The PDK used here is IHP SG13G2 with a modified .lib file: the timing, capacitance and power values were changed, while the .lef, .gds and wire RC files are unchanged. All results below are for the modified .lib, and differ from what the original PDK gives.

$ cat src/rtl/stream_demux.sv
// stream_demux: registered 1:CHANNELS stream router with optional broadcast.
// Each output channel owns a one-entry holding register with a valid/ready
// handshake, so consumers may stall independently of one another. A word
// whose select names a channel that does not exist is dropped and flagged
// on err_sel for one cycle.
module stream_demux #(
  parameter int WIDTH    = 8,
  parameter int CHANNELS = 4,
  parameter int SEL_W    = 2
) (
  input  logic                      clk,
  input  logic                      reset,
  input  logic                      in_valid,
  output logic                      in_ready,
  input  logic [WIDTH-1:0]          in_data,
  input  logic [SEL_W-1:0]          select,
  input  logic                      bcast,
  output logic [CHANNELS-1:0]       out_valid,
  input  logic [CHANNELS-1:0]       out_ready,
  output logic [CHANNELS*WIDTH-1:0] out_data,
  output logic                      err_sel
);

  logic [CHANNELS-1:0]       out_valid_q, out_valid_d;
  logic [CHANNELS*WIDTH-1:0] out_data_q,  out_data_d;
  logic                      err_sel_q,   err_sel_d;

  logic [CHANNELS-1:0] can_take;
  logic [CHANNELS-1:0] sel_hit;
  logic [CHANNELS-1:0] load;
  logic                sel_ok;
  logic                accept;

  // Handshake decode: in_ready is built only from select, bcast and the
  // channel state, so there is no path from in_valid back to in_ready.
  always_comb begin
    can_take = ~out_valid_q | out_ready;
    // Widen select before comparing so the check stays meaningful when
    // 2**SEL_W == CHANNELS.
    sel_ok   = (32'(select) < CHANNELS);
    sel_hit  = '0;
    for (int k = 0; k < CHANNELS; k++) begin
      if (sel_ok && (32'(select) == k)) sel_hit[k] = 1'b1;
    end

    if (bcast)       in_ready = &can_take;
    else if (sel_ok) in_ready = |(sel_hit & can_take);
    else             in_ready = 1'b1;

    accept = in_valid & in_ready;

    load = '0;
    if (accept) load = bcast ? {CHANNELS{1'b1}} : sel_hit;

    err_sel_d = accept & ~bcast & ~sel_ok;
  end

  // Next state of each holding register: refill wins, otherwise a word
  // stays until its consumer takes it. Data is kept after a drain.
  always_comb begin
    out_valid_d = '0;
    out_data_d  = out_data_q;
    for (int k = 0; k < CHANNELS; k++) begin
      out_valid_d[k] = load[k] | (out_valid_q[k] & ~out_ready[k]);
      if (load[k]) out_data_d[k*WIDTH +: WIDTH] = in_data;
    end
  end

  // Channel registers; reset clears held words so nothing is delivered
  // after a mid-transfer reset, and a word offered during reset is ignored.
  always_ff @(posedge clk) begin
    if (reset) begin
      out_valid_q <= '0;
      out_data_q  <= '0;
      err_sel_q   <= 1'b0;
    end else begin
      out_valid_q <= out_valid_d;
      out_data_q  <= out_data_d;
      err_sel_q   <= err_sel_d;
    end
  end

  assign out_valid = out_valid_q;
  assign out_data  = out_data_q;
  assign err_sel   = err_sel_q;

endmodule

$ cat config.mk
export PLATFORM = ihp-sg13g2
export DESIGN_NAME = stream_demux
export DESIGN_NICKNAME = d
export VERILOG_FILES = /design/src/rtl/stream_demux.sv
export SDC_FILE = /design/constraint.sdc
export NUM_CORES = 1
export LEC_CHECK = 0
export BUFFER_PORTS_ARGS = -buffer_cell sg13g2_buf_2
export CAP_MARGIN = 20
export CORE_MARGIN = 20
export CORE_UTILIZATION = 35
export DETAILED_ROUTE_END_ITERATION = 12
export LIB_FILES = /design/modified/sg13g2_stdcell_typ_1p20V_25C.lib
export SKIP_LAST_GASP = 1
export SLEW_MARGIN = 0
export SYNTH_ARGS = -nofsm -noshare
export SYNTH_HDL_FRONTEND = slang
export SYNTH_SLANG_ARGS = --single-unit
$ cat constraint.sdc
create_clock -name clk -period 2.1 [get_ports clk]
set_input_delay 0.21 -clock clk [delete_from_list [all_inputs] [get_ports clk]]
set_output_delay 0.21 -clock clk [all_outputs]
set_load 0.1 [all_outputs]
$ cat ihp-sg13g2_excerpts/config.mk
# Excerpt of ihp-sg13g2/config.mk
# The design's config.mk overrides what is set with ?=.
export DONT_USE_CELLS += \
sg13g2_lgcp_1 \
sg13g2_sighold \
sg13g2_slgcp_1 \
sg13g2_dfrbp_2
export CORE_MARGIN ?= 17.5
export PLACE_DENSITY ?= 0.65
export MIN_ROUTING_LAYER    ?= Metal2
export MAX_ROUTING_LAYER    ?= Metal5
$ cat ihp-sg13g2_excerpts/tech.lef
# Excerpt of ihp-sg13g2/lef/sg13g2_tech.lef
LAYER Metal1
  TYPE ROUTING ;
  DIRECTION HORIZONTAL ;
  PITCH 0.42 ;
  WIDTH 0.16 ;
END Metal1
LAYER Metal2
  TYPE ROUTING ;
  DIRECTION VERTICAL ;
  PITCH 0.48 ;
  WIDTH 0.20 ;
END Metal2
LAYER Metal3
  TYPE ROUTING ;
  DIRECTION HORIZONTAL ;
  PITCH 0.42 ;
  WIDTH 0.20 ;
END Metal3
LAYER Metal4
  TYPE ROUTING ;
  DIRECTION VERTICAL ;
  PITCH 0.48 ;
  WIDTH 0.20 ;
END Metal4
LAYER Metal5
  TYPE ROUTING ;
  DIRECTION HORIZONTAL ;
  PITCH 0.42 ;
  WIDTH 0.20 ;
END Metal5
# Excerpt of ihp-sg13g2/lef/sg13g2_stdcell.lef
SITE CoreSite
  CLASS CORE ;
  SIZE 0.48 BY 3.78 ;
END CoreSite
$ cat ihp-sg13g2_excerpts/setRC.tcl
# Excerpt of ihp-sg13g2/setRC.tcl
# Resistance in kohm and capacitance in pF, per um of wire. Final timing uses extracted values instead.
set_layer_rc -layer Metal2 -resistance 2.53519E-03 -capacitance 1.69121E-04
set_layer_rc -layer Metal3 -resistance 1.54329E-03 -capacitance 1.82832E-04
set_layer_rc -layer Metal4 -resistance 6.31424E-04 -capacitance 1.66454E-04
set_layer_rc -layer Metal5 -resistance 6.84051E-04 -capacitance 8.57431E-05
set_wire_rc -signal -resistance 2.07259E-03 -capacitance 1.73072E-04
set_wire_rc -clock -resistance 2.48603E-03 -capacitance 1.44812E-04
$ cat ihp-sg13g2_excerpts/modified/cells.lib
/* modified .lib: these are not the original PDK's values */
/* Excerpt of the modified library that the flow read. It holds, for a selection of cell families,
   the type with the most instances after synthesis of run 1. It also covers part of the worst setup
   path after layout of run 1. Some of that path's arcs have their delay table, with only the index
   points near the path's slews and loads. Of an arc's conditions, only those that set its delay on
   the path are kept. The other tables are samples, cut to their first index points. Everything else
   is left out. */
/* /design/modified/sg13g2_stdcell_typ_1p20V_25C.lib (modified) */
library (sg13g2_stdcell_typ_1p20V_25C) {
  delay_model : table_lookup;
  capacitive_load_unit (1,pf);
  leakage_power_unit : "1pW";
  time_unit : "1ns";
  voltage_unit : "1V";
  nom_voltage : 1.2;
  power_lut_template (POWER_7x7ds1) {
    variable_1 : input_transition_time;
    variable_2 : total_output_net_capacitance;
  }
  lu_table_template (TIMING_DELAY_7x7ds1) {
    variable_1 : input_net_transition;
    variable_2 : total_output_net_capacitance;
  }
  power_lut_template (passive_POWER_7x1ds1) {
    variable_1 : input_transition_time;
  }
  cell (sg13g2_a21oi_1) {
    area : 9.072;
    cell_leakage_power : 132.793;
    pin (Y) {
      direction : "output";
      function : "!((A1*A2)+B1)";
      max_capacitance : 0.3;
      timing () {
        related_pin : "A2";
        timing_sense : negative_unate;
        timing_type : combinational;
        cell_rise (TIMING_DELAY_7x7ds1) {
          index_1 ("0.174, 0.3294, 0.6408");
          index_2 ("0.001, 0.0234");
          values ( \
            "0.0951292, 0.235102", \
            "0.116242, 0.281729", \
            "0.142119, 0.356598" \
          );
        }
      }
    }
    pin (A1) {
      direction : "input";
      capacitance : 0.00210974;
    }
    pin (A2) {
      direction : "input";
      capacitance : 0.00213464;
    }
    pin (B1) {
      direction : "input";
      capacitance : 0.0020148;
    }
  }
  cell (sg13g2_and3_1) {
    area : 12.7008;
    cell_leakage_power : 310.923;
    pin (X) {
      direction : "output";
      function : "(A*B*C)";
      max_capacitance : 0.3;
      timing () {
        related_pin : "A";
        timing_sense : positive_unate;
        timing_type : combinational;
        cell_rise (TIMING_DELAY_7x7ds1) {
          index_1 ("0.0186, 0.0966, 0.174");
          index_2 ("0.001, 0.0234");
          values ( \
            "0.0979914, 0.180404", \
            "0.132653, 0.215622", \
            "0.157885, 0.242527" \
          );
        }
      }
    }
    pin (A) {
      direction : "input";
      capacitance : 0.00225679;
    }
    pin (B) {
      direction : "input";
      capacitance : 0.00223782;
    }
    pin (C) {
      direction : "input";
      capacitance : 0.00224501;
    }
  }
  cell (sg13g2_buf_1) {
    area : 7.2576;
    cell_leakage_power : 170.991;
    pin (X) {
      direction : "output";
      function : "A";
      max_capacitance : 0.3;
    }
    pin (A) {
      direction : "input";
      capacitance : 0.00183335;
    }
  }
  cell (sg13g2_buf_2) {
    area : 9.072;
    pin (X) {
      direction : "output";
      function : "A";
      max_capacitance : 0.6;
      timing () {
        related_pin : "A";
        timing_sense : positive_unate;
        timing_type : combinational;
        cell_fall (TIMING_DELAY_7x7ds1) {
          index_1 ("0.0966, 0.174, 0.3294");
          index_2 ("0.001, 0.0468");
          values ( \
            "0.109981, 0.180968", \
            "0.136936, 0.210075", \
            "0.174962, 0.253478" \
          );
        }
      }
    }
    pin (A) {
      direction : "input";
      capacitance : 0.0021216;
    }
  }
  cell (sg13g2_dfrbpq_1) {
    area : 48.9888;
    cell_leakage_power : 980.191;
    pin (Q) {
      direction : "output";
      function : "IQ";
      max_capacitance : 0.3;
      timing () {
        related_pin : "CLK";
        timing_sense : non_unate;
        timing_type : rising_edge;
        cell_fall (TIMING_DELAY_7x7ds1) {
          index_1 ("0.0186, 0.0966");
          index_2 ("0.001, 0.0234");
          values ( \
            "0.124971, 0.169386", \
            "0.155434, 0.199951" \
          );
        }
      }
    }
    pin (CLK) {
      direction : "input";
      capacitance : 0.00210496;
      internal_power () {
        rise_power (passive_POWER_7x1ds1) {
          index_1 ("0.0186, 0.0966");
          values ( \
            "0.00916884, 0.00884821" \
          );
        }
      }
    }
    pin (D) {
      direction : "input";
      capacitance : 0.00107891;
    }
    pin (RESET_B) {
      direction : "input";
      capacitance : 0.00386586;
    }
    ff (IQ,IQN) {
      clear : "RESET_B'";
      clocked_on : "CLK";
      next_state : "D";
    }
  }
  cell (sg13g2_inv_1) {
    area : 5.4432;
    cell_leakage_power : 119.076;
    pin (Y) {
      direction : "output";
      function : "!(A)";
      max_capacitance : 0.3;
      timing () {
        related_pin : "A";
        timing_sense : negative_unate;
        timing_type : combinational;
        cell_rise (TIMING_DELAY_7x7ds1) {
          index_1 ("0.0186, 0.0966");
          index_2 ("0.001, 0.0234");
          values ( \
            "0.0201534, 0.083199", \
            "0.0390367, 0.124831" \
          );
        }
      }
    }
    pin (A) {
      direction : "input";
      capacitance : 0.00200722;
    }
  }
  cell (sg13g2_mux2_1) {
    area : 18.144;
    cell_leakage_power : 517.312;
    pin (X) {
      direction : "output";
      function : "(!S*A0)+(S*A1)";
      max_capacitance : 0.3;
      timing () {
        related_pin : "S";
        timing_sense : negative_unate;
        timing_type : combinational;
        when : "(A0 * !A1)";
        cell_rise (TIMING_DELAY_7x7ds1) {
          index_1 ("0.0186, 0.0966");
          index_2 ("0.001, 0.0234, 0.039");
          values ( \
            "0.143297, 0.229157, 0.283324", \
            "0.18459, 0.270579, 0.324763" \
          );
        }
      }
      internal_power () {
        related_pin : "S";
        rise_power (POWER_7x7ds1) {
          index_1 ("0.0186, 0.0966");
          index_2 ("0.001, 0.0234");
          values ( \
            "0.00953061, 0.00993024", \
            "0.0094347, 0.00981407" \
          );
        }
      }
    }
    pin (A0) {
      direction : "input";
      capacitance : 0.00247469;
    }
    pin (A1) {
      direction : "input";
      capacitance : 0.0025673;
    }
    pin (S) {
      direction : "input";
      capacitance : 0.00449478;
    }
  }
  cell (sg13g2_nand2b_1) {
    area : 9.072;
    cell_leakage_power : 213.506;
    pin (Y) {
      direction : "output";
      function : "!(!A_N*B)";
      max_capacitance : 0.3;
      timing () {
        related_pin : "B";
        timing_sense : negative_unate;
        timing_type : combinational;
        cell_fall (TIMING_DELAY_7x7ds1) {
          index_1 ("0.0186, 0.0966");
          index_2 ("0.039, 0.0648, 0.108");
          values ( \
            "0.257365, 0.395689, 0.62738", \
            "0.30503, 0.443926, 0.675832" \
          );
        }
      }
    }
    pin (A_N) {
      direction : "input";
      capacitance : 0.00181617;
    }
    pin (B) {
      direction : "input";
      capacitance : 0.00245055;
    }
  }
  cell (sg13g2_nor2b_1) {
    area : 9.072;
    cell_leakage_power : 250.095;
    pin (Y) {
      direction : "output";
      function : "!(A+!B_N)";
      max_capacitance : 0.3;
      timing () {
        related_pin : "A";
        timing_sense : negative_unate;
        timing_type : combinational;
        cell_rise (TIMING_DELAY_7x7ds1) {
          index_1 ("0.0186, 0.0966, 0.174");
          index_2 ("0.001, 0.0234");
          values ( \
            "0.0469783, 0.223557", \
            "0.077478, 0.270469", \
            "0.0939197, 0.314947" \
          );
        }
      }
      internal_power () {
        related_pin : "B_N";
        rise_power (POWER_7x7ds1) {
          index_1 ("0.0186, 0.0966, 0.174");
          index_2 ("0.001, 0.0234, 0.039");
          values ( \
            "0.00362365, 0.00376256, 0.00375264", \
            "0.0035409, 0.00371871, 0.00379651", \
            "0.00351321, 0.00367652, 0.00368219" \
          );
        }
      }
    }
    pin (A) {
      direction : "input";
      capacitance : 0.00254343;
    }
    pin (B_N) {
      direction : "input";
      capacitance : 0.00197136;
    }
  }
  cell (sg13g2_o21ai_1) {
    area : 9.072;
    cell_leakage_power : 227.952;
    pin (Y) {
      direction : "output";
      function : "!((A1+A2)*B1)";
      max_capacitance : 0.3;
      timing () {
        related_pin : "A1";
        timing_sense : negative_unate;
        timing_type : combinational;
        cell_rise (TIMING_DELAY_7x7ds1) {
          index_1 ("0.0186, 0.0966, 0.174");
          index_2 ("0.001, 0.0234");
          values ( \
            "0.0755309, 0.252699", \
            "0.107744, 0.289316", \
            "0.128689, 0.320654" \
          );
        }
      }
    }
    pin (A1) {
      direction : "input";
      capacitance : 0.00350641;
    }
    pin (A2) {
      direction : "input";
      capacitance : 0.00347422;
    }
    pin (B1) {
      direction : "input";
      capacitance : 0.00333802;
    }
  }
  cell (sg13g2_or2_1) {
    area : 9.072;
    cell_leakage_power : 150.512;
    pin (X) {
      direction : "output";
      function : "(A+B)";
      max_capacitance : 0.3;
      timing () {
        related_pin : "A";
        timing_sense : positive_unate;
        timing_type : combinational;
        cell_rise (TIMING_DELAY_7x7ds1) {
          index_1 ("0.0186, 0.0966");
          index_2 ("0.001, 0.0234");
          values ( \
            "0.054112, 0.117447", \
            "0.0897892, 0.153627" \
          );
        }
      }
    }
    pin (A) {
      direction : "input";
      capacitance : 0.00234531;
    }
    pin (B) {
      direction : "input";
      capacitance : 0.00218226;
    }
  }
  cell (sg13g2_tiehi) {
    area : 7.2576;
    cell_leakage_power : 94.0671;
    pin (L_HI) {
      direction : "output";
      function : "1";
    }
  }
}
# results with the modified .lib
== The excerpt's cells in the synthesized netlist of run 1 ==
{| class="wikitable"
|+ Cells by type
! library cell !! count !! area of all instances (µm²)
|-
| nor2b_1 || 42 || 381.0
|-
| dfrbpq_1 || 36 || 1763.6
|-
| mux2_1 || 33 || 598.8
|-
| a21oi_1 || 10 || 90.7
|-
| nand2b_1 || 7 || 63.5
|-
| buf_1 || 6 || 43.5
|-
| o21ai_1 || 3 || 27.2
|-
| and3_1 || 1 || 12.7
|-
| buf_2 || 1 || 9.1
|-
| or2_1 || 1 || 9.1
|-
| tiehi || 1 || 7.3
|-
| inv_1 || 1 || 5.4
|-
| other types (6) || 10 || 163.3
|-
| total || 152 || 3175.2
|}

== Worst setup path after layout of run 1, arc by arc ==
Loads are pin plus wire capacitance. Wire resistance can move a delay away from a plain table lookup.

* Path type: reg-to-reg
* Launch clock arrival: 0.2423 ns

{| class="wikitable"
|+ Arc by arc
! library cell !! arc !! transitions !! wire delay to the input (ns) !! input transition (ns) !! load capacitance (pF) !! arc delay (ns) !! arrival at the output (ns)
|-
| dfrbpq_1 || CLK to Q || rise to fall || 0.0000 || 0.0420 || 0.0096 || 0.1510 || 0.3934
|-
| nand2b_1 || B to Y || fall to rise || 0.0001 || 0.0308 || 0.0111 || 0.0790 || 0.4725
|-
| nand4_1 || C to Y || rise to fall || 0.0001 || 0.0768 || 0.0163 || 0.2912 || 0.7638
|-
| a21oi_1 || A2 to Y || fall to rise || 0.0003 || 0.2739 || 0.0032 || 0.1241 || 0.8882
|-
| nand2b_1 || B to Y || rise to fall || 0.0000 || 0.0762 || 0.0419 || 0.3076 || 1.1958
|-
| buf_2 || A to X || fall to fall || 0.0006 || 0.3212 || 0.0324 || 0.2263 || 1.4227
|-
| mux2_1 || S to X || fall to rise || 0.0005 || 0.0786 || 0.0033 || 0.1839 || 1.6071
|}

* Data arrival time: 1.6072 ns
* Data required time: 2.2476 ns
* Setup slack: 0.6404 ns

# results with the modified .lib
==> impl_metrics.ini, run 1 <==
[grt]
track_usage_pct = 4.78
grt_pass1_vias = 1368
grt_max_degree = 9
grt_pass1_wl_microns = 9050
antenna_found_initial = 0
grt_overflow = 0

[layout]
nFillCells = 530
instances_no_fill = 254
layout_commonest_cell = buf_2
nets = 270
regArea_sq_mm = 0.00176
num_antenna_cells = 0
drive_gt1_share_pct = 28.0
fin_area_sq_mm = 0.00402
syn_to_final_growth_pct = 26.7
most-common-layout-cells = buf_2 (60), nor2b_1 (42), dfrbpq_1 (36), tiehi (36), mux2_1 (33)
multiInputGateArea_sq_mm = 0.00124

[sta]
skew_ns = 0.00614
tightest_slew_ns = 0.321
hold_viol_final = 0
rsz0062_at_grt = no
finalCritPeriodShare_pct = 69.5
finalSetupTns_ns = 0
drv_fanout = 0
drv_slew = 0
fmax_ghz = 0.685
period_needed_ns = 1.46
maxSlewHeadroom_pct = 87.2
setup_viol = 0

[clock_network]
post-cts-setup-buffers = 0
clock-sinks = 36
cts_buffers = 9
cts.reportedPaths.clkPinSlew_ns = 0.05
clock_latency_ns = 0.25
ctsResizeCount = 0
htreeDepth = 3
cts_tree = done
cts_root_buffer = buf_4
ctsHoldBuffers = 0
ctsLongestPathBuffers = 2

[flow_run]
drv_cap = 0

[drt]
wl_microns = 6060
num_vias = 1235
dr.pass1.iters = 4
final_antenna_net_count = 0
routed_via_density = 4.86
dr.first_iter.drc_count = 30
detail_route.wl_per_cell_microns = 23.9
remaining_drc_errors = 0

[power]
p_per_area_mw_per_mm2 = 397
total_power_w = 0.00160
combPwrFrac_pct = 21.3
vdd_drop_max_mv = 7.91
power_leakage_nw = 505
power.switching_w = 0.000372
clkPwrFrac_pct = 27.0
p_seq_share_pct = 51.7
netSwitchingFraction_pct = 23.3
p_int_w = 0.00122

[yosys]
seq_area_frac_synth_pct = 55.5
avgSynthCellArea_sq_um = 20.9
ys_types = 18
syn_area_sq_mm = 0.00318
yosys_warnings = 1
syn_inst = 152
yosys_register_bits = 36

[die]
die_area_sq_mm = 0.0183
pin_count = 56
tap_cells = 0
rows = 24
die_h_microns = 135
core_sq_mm = 0.00862
start_util_pct = 36.8
chipWidth_microns = 135

[min_path]
hold_path.class = primary input to flip-flop

[outcome]
status = complete, no violations

[setup_path]
end_kind = flip-flop
crit_path_start_kind = flip-flop
cp.required_ns = 2.25
worstSetupPathType = flip-flop to flip-flop
arrival_ns = 1.61
path_max_fanout = 6

[placed_design]
dpl-instance-area_sq_mm = 0.00386
port_buffers = 54
dp_cells = 241
globalplace.congestion = 0.510
place_hpwl_microns = 4780
-- layout make-up --
cell class | instances | area share [%]
Sequential cell | 36 | 43.8
Clock buffer | 13 | 4.15
Multi-Input combinational cell | 102 | 30.9
Inverter | 1 | 0.135
Tie cell | 37 | 6.68
Timing Repair Buffer | 65 | 14.3
-- final timing paths --
check | start | end | slack, ns | depth (start not counted)
worst max register to register | out_valid[1] | out_data[19] | 0.64 | 6
worst min-delay path | out_ready[0] | out_valid[0] | 0.21 | 3
worst min register to register | out_valid[2] | out_valid[2] | 0.28 | 2
worst max-delay path | out_valid[1] | out_data[19] | 0.64 | 6
-- critical path, stage by stage (launching register included) --
cell and delay, ns:
dfrbpq_1 0.15, nand2b_1 0.08, nand4_1 0.29, a21oi_1 0.12
nand2b_1 0.31, buf_2 0.23, mux2_1 0.18
-- stage by stage --
| step | hold slack, ns | setup slack [ns] | utilization, % |
|---|---|---|---|
| 2_1_floorplan | 0.372 | 0.534 | - |
| 3_3_place_gp | 0.262 | 0.473 | 44.7 |
| 3_5_place_dp | 0.272 | 0.457 | 44.7 |
| 4_1_cts | 0.204 | 0.621 | 46.7 |
| 5_1_grt | 0.206 | 0.470 | 46.7 |
| 6_report | 0.211 | 0.640 | 46.7 |
-- power by group through the flow --
stage | sequential (W) | combinational [W] | clock (W)
floorplan | 0.000981 | 0.000128 | 0
global placement | 0.000835 | 0.000342 | 0
detailed placement | 0.000835 | 0.000343 | 0
CTS | 0.000826 | 0.000343 | 0.000445
global route | 0.000827 | 0.000357 | 0.000475
finish | 0.000825 | 0.000340 | 0.000432
-- metal layers --
| layer | track usage [%] | wire [microns] | up-vias |
|---|---|---|---|
| Metal1 | - | - | 700 |
| Metal2 | 11.4 | 3170 | 529 |
| Metal3 | 8.09 | 2850 | 6 |
| Metal4 | 0 | 36 | 0 |
| Metal5 | 0 | 0 | - |
-- cell usage after synthesis --
library cell,number,area [sq um]
nor2b_1,42,381
a221oi_1,1,14.5
tiehi,1,7.26
nand4_1,1,10.9
dfrbpq_1,36,1760
buf_8,4,94.3
o21ai_1,3,27.2
tielo,1,7.26
buf_2,1,9.07
inv_1,1,5.44
or2_1,1,9.07
nor2_1,1,7.26
nand2b_2,2,29.0
and3_1,1,12.7
mux2_1,33,599
a21oi_1,10,90.7
buf_1,6,43.5
nand2b_1,7,63.5
-- state kept, by name, summed over array words and instances (netlist names) --
register,count
out_data,32
out_valid,4
-- cells by family after synthesis --
family,share of synthesized area (%)
mux,18.9
buf+inv,4.80
flops,55.5
compound gates,4.17
other cells,0.457
simple gates,16.2
Note: power is estimated with default switching activity, not from simulation.
==> run 2: changes to the inputs <==
Clock period 2.1 ns to 1.3 ns, I/O delays scaled along.
# results with the modified .lib
==> impl_metrics.ini, run 2 (synthesis gave the netlist of run 1 again) <==
[setup_path]
path_max_fanout = 4
reg2reg_slack_ns = 0.06
arrival_ns = 1.39
worstSetupPathType = flip-flop to flip-flop
end_kind = flip-flop
r2r_cells = 9
crit_path_start_kind = flip-flop
cp.required_ns = 1.45

[grt]
grt_max_degree = 9
grt_overflow = 0
grt_pass1_wl_microns = 9730
antenna_found_initial = 0
grt_pass1_vias = 1463
track_usage_pct = 5.09

[power]
p_int_w = 0.00208
p_seq_share_pct = 49.1
vdd_drop_max_mv = 7.23
power.switching_w = 0.000634
p_per_area_mw_per_mm2 = 632
combPwrFrac_pct = 23.0
netSwitchingFraction_pct = 23.3
power_leakage_nw = 478
clkPwrFrac_pct = 27.9

[die]
tap_cells = 0
pin_count = 56
die_h_microns = 135
die_area_sq_mm = 0.0183
core_sq_mm = 0.00862
rows = 24
chipWidth_microns = 135
start_util_pct = 36.8

[layout]
most-common-layout-cells = buf_2 (64), nor2b_1 (42), tiehi (36)
largest_register_ffs = 32
nets = 287
final_util_pct = 49.9
syn_to_final_growth_pct = 35.4
nFillCells = 513
drive_gt1_share_pct = 32.8
layout_commonest_cell = buf_2
num_antenna_cells = 0
fin_area_sq_mm = 0.00430

[sta]
layout_setup_ws_ns = 0.0591
period_needed_ns = 1.24
tightest_slew_ns = 0.252
skew_ns = 0.00459
drv_fanout = 0
maxSlewHeadroom_pct = 89.9
setup_viol = 0
finalCritPeriodShare_pct = 95.5
hold_viol_final = 0
fmax_ghz = 0.806
drv_slew = 0
rsz0062_at_grt = yes
hold_slack_ns = 0.130

[placed_design]
dpl-instance-area_sq_mm = 0.00397
place_hpwl_microns = 5030
globalplace.congestion = 0.504
port_buffers = 54
pre_cts_slack_ns = -0.0462

[clock_network]
htreeDepth = 3
cts_tree = done
clock-sinks = 36
cts.reportedPaths.clkPinSlew_ns = 0.05
cts_root_buffer = buf_4
clock_latency_ns = 0.25
ctsLongestPathBuffers = 2
cts_buffers = 9
ctsHoldBuffers = 0

[drt]
wl_metal4_microns = 68
final_antenna_net_count = 0
wl_microns = 6450
metal3WireLength_microns = 2980
remaining_drc_errors = 0
wl_metal2_microns = 3400
detail_route.wl_per_cell_microns = 23.5
dr.first_iter.drc_count = 57
num_vias = 1315
routed_via_density = 4.80
dr.pass1.iters = 4

[flow_run]
drv_cap = 0

[min_path]
hold_path_depth = 3
hold_path.class = primary input to flip-flop

[outcome]
status = complete, no violations
## run 2: cell count changes in the layout (fill, tap and decap cells not counted), moves of 4 or more
cell and change:
buf_1 +9, buf_8 +5, buf_2 +4, dfrbpq_1 -4, dfrbpq_2 +4
## run 2: what timing repair did
item,in CTS,in global routing
endpoints found under the hold margin,0,0
endpoints found under the setup margin,1,37
setup buffers,3,1
gates resized for setup,1,17
pin swaps,2,2
## run 2: area by class of cell
cell class / instances / area [sq um] / area share (%)
Timing Repair Buffer: 82 / 800 / 18.6
Tie cell: 37 / 269 / 6.24
Sequential cell: 36 / 1770 / 41.2
Inverter: 1 / 5.44 / 0.127
Multi-Input combinational cell: 102 / 1270 / 29.5
Clock buffer: 16 / 189 / 4.39
## run 2: layer usage
layer | vias to the layer above | track usage [%] | part of all wire, %
Metal3 | 16 | 8.32 | 46
Metal4 | 0 | 0 | 1.1
Metal2 | 563 | 12.6 | 53
Metal5 | - | 0 | 0
Metal1 | 736 | - | -
## run 2: final timing paths
path	from	to
hold / removal	out_ready[1]	out_valid[1]
setup / recovery	out_valid[2]	out_data[26]
hold reg to reg	out_valid[1]	out_valid[1]
setup reg to reg	out_valid[2]	out_data[26]
## run 2: stage by stage
stage	power (W)	cells	setup TNS, ns
5_1_grt	0.00282	274	-0.266
3_5_place_dp	0.00193	254	-0.676
4_1_cts	0.00270	273	0
6_report	0.00272	274	0
3_3_place_gp	0.00192	254	-0.383
2_1_floorplan	0.00179	187	0
## run 2: power by group through the flow
stage,combinational (W),clock (W),sequential (W)
3_5_place_dp,0.000575,0,0.00135
5_1_grt,0.000655,0.000822,0.00134
2_1_floorplan,0.000207,0,0.00159
3_3_place_gp,0.000573,0,0.00135
6_report,0.000624,0.000757,0.00133
4_1_cts,0.000585,0.000776,0.00134
## run 2: critical path, stage by stage (launching register included)
cell and delay [ns]:
dfrbpq_2 0.15, nand2b_2 0.04, buf_1 0.08, nand4_1 0.14, buf_2 0.13, buf_2 0.10, a21oi_1 0.10, nand2b_2 0.12
buf_8 0.12, mux2_1 0.17
==> run 3: changes to the inputs <==
Settings changed: CORE_UTILIZATION 35 to 30, SETUP_SLACK_MARGIN from default to 0.2.
# results with the modified .lib
==> impl_metrics.ini, run 3 (synthesis gave the netlist of run 1 again) <==
[clock_network]
htreeDepth = 3
cts_buffers = 9
cts_root_buffer = buf_4
clock-sinks = 36
clock_latency_ns = 0.25
cts_tree = done
cts.reportedPaths.clkPinSlew_ns = 0.04
ctsHoldBuffers = 0
ctsLongestPathBuffers = 2

[layout]
instances_no_fill = 279
regArea_sq_mm = 0.00177
most-common-layout-cells = buf_2 (62), nor2b_1 (42), tiehi (36)
largest_register_ffs = 32
layout_commonest_cell = buf_2
nets = 292
num_antenna_cells = 0
multiInputGateArea_sq_mm = 0.00129
nFillCells = 631
syn_to_final_growth_pct = 38.9
fin_area_sq_mm = 0.00441
drive_gt1_share_pct = 34.1

[sta]
finalSetupTns_ns = 0
period_needed_ns = 1.22
rsz0062_at_grt = yes
drv_slew = 0
fmax_ghz = 0.821
setup_viol = 0
drv_fanout = 0
hold_slack_ns = 0.123
tightest_slew_ns = 0.253
hold_viol_final = 0
finalCritPeriodShare_pct = 93.7
skew_ns = 0.00329
maxSlewHeadroom_pct = 89.9

[drt]
detail_route.wl_per_cell_microns = 23.2
wl_metal2_microns = 3470
num_vias = 1309
final_antenna_net_count = 0
metal3WireLength_microns = 2930
routed_via_density = 4.69
dr.first_iter.drc_count = 37
dr.pass1.iters = 4
remaining_drc_errors = 0
wl_microns = 6460
wl_metal4_microns = 64

[setup_path]
worstReg2RegStart = out_valid[0]
cp.required_ns = 1.17
crit_path_start_kind = flip-flop
r2r_cells = 7
arrival_ns = 1.09
r2r_end = out_data[27]
reg2reg_slack_ns = 0.09
end_kind = primary output
cpPeakStageDelay_ns = 0.18
path_max_fanout = 4
crit_path_cell_trace = nand2b_2 > mux2_1 > a221oi_1 > buf_1 > a21oi_2 > buf_8
worstSetupPathType = flip-flop to primary output
crit_slowest_cell = a221oi_1

[die]
start_util_pct = 31.5
die_h_microns = 143
tap_cells = 0
rows = 26
chipWidth_microns = 143
die_area_sq_mm = 0.0204
pin_count = 56
core_sq_mm = 0.0101

[grt]
grt_max_degree = 9
grt_pass1_vias = 1477
track_usage_pct = 4.53
grt_pass1_wl_microns = 9440
grt_overflow = 0
antenna_found_initial = 0

[power]
power_leakage_nw = 621
p_per_area_mw_per_mm2 = 620
vdd_drop_max_mv = 2.60
total_power_w = 0.00274

[placed_design]
globalplace.congestion = 0.513
place_hpwl_microns = 5060
dp_cells = 255
port_buffers = 54
dpl-instance-area_sq_mm = 0.00398

[min_path]
hold_end = out_valid[1]
hp-start = out_ready[1]
hold_path_depth = 3
hold_path.class = primary input to flip-flop

[flow_run]
drv_cap = 0

[outcome]
status = complete, no violations
## run 3: cell types whose count changed in the layout (fill, tap and decap cells not counted), sizes merged
cell and delta:
buf +5
## run 3: worst max-delay path, delay by kind of cell (launching register included)
| kind | cells | cell delay [ns] |
|---|---|---|
| flip-flops | 1 | 0.16 |
| AND/OR/NAND/NOR | 1 | 0.06 |
| buffers and inverters | 2 | 0.26 |
| multiplexers | 1 | 0.14 |
| AO/OA/AOI/OAI | 2 | 0.21 |
## run 3: per-stage QoR
stage / worst slack [ns] / util (%)
final: 0.0824 / 43.7
after global routing: -0.0280 / 43.7
after CTS: 0.0690 / 42.9
after detailed placement: -0.0547 / 39.4
after global placement: -0.0290 / 39.4
after floorplan: 0.0449 / -
## run 3: timing repair
item	CTS	global route
endpoints found under the setup margin	35	37
pin swaps	2	4
gates resized for setup	19	11
cloned	0	0
setup buffers	7	1
## run 3: area by class of cell
cell class	count	area share [%]
timing repair buffer	87	20.0
multi-input combinational	102	29.3
sequential	36	40.1
clock buffer	16	4.28
inverter	1	0.123
tie	37	6.09
## run 3: routing by layer
layer	global-route usage, %	part of all wire [%]	vias up
Metal3	7.60	45	7
Metal5	0	0	-
Metal4	0	0.99	0
Metal1	-	-	747
Metal2	10.9	54	555
## run 3: worst max-delay path by stage
stage	startpoint	end	slack [ns]	cells after the start
6_report	out_valid[0]	in_ready	0.08	6
5_1_grt	out_valid[2]	in_ready	-0.03	7
4_1_cts	out_valid[0]	in_ready	0.07	6
3_5_place_dp	out_ready[0]	out_data[21]	-0.05	7
3_3_place_gp	out_ready[0]	out_data[20]	-0.03	7
2_1_floorplan	out_valid[2]	out_data[10]	0.04	6
## run 3: power breakdown
group,switching [W],internal [W]
sequential,0.0000180,0.00132
clock,0.000240,0.000512
combinational,0.000373,0.000275
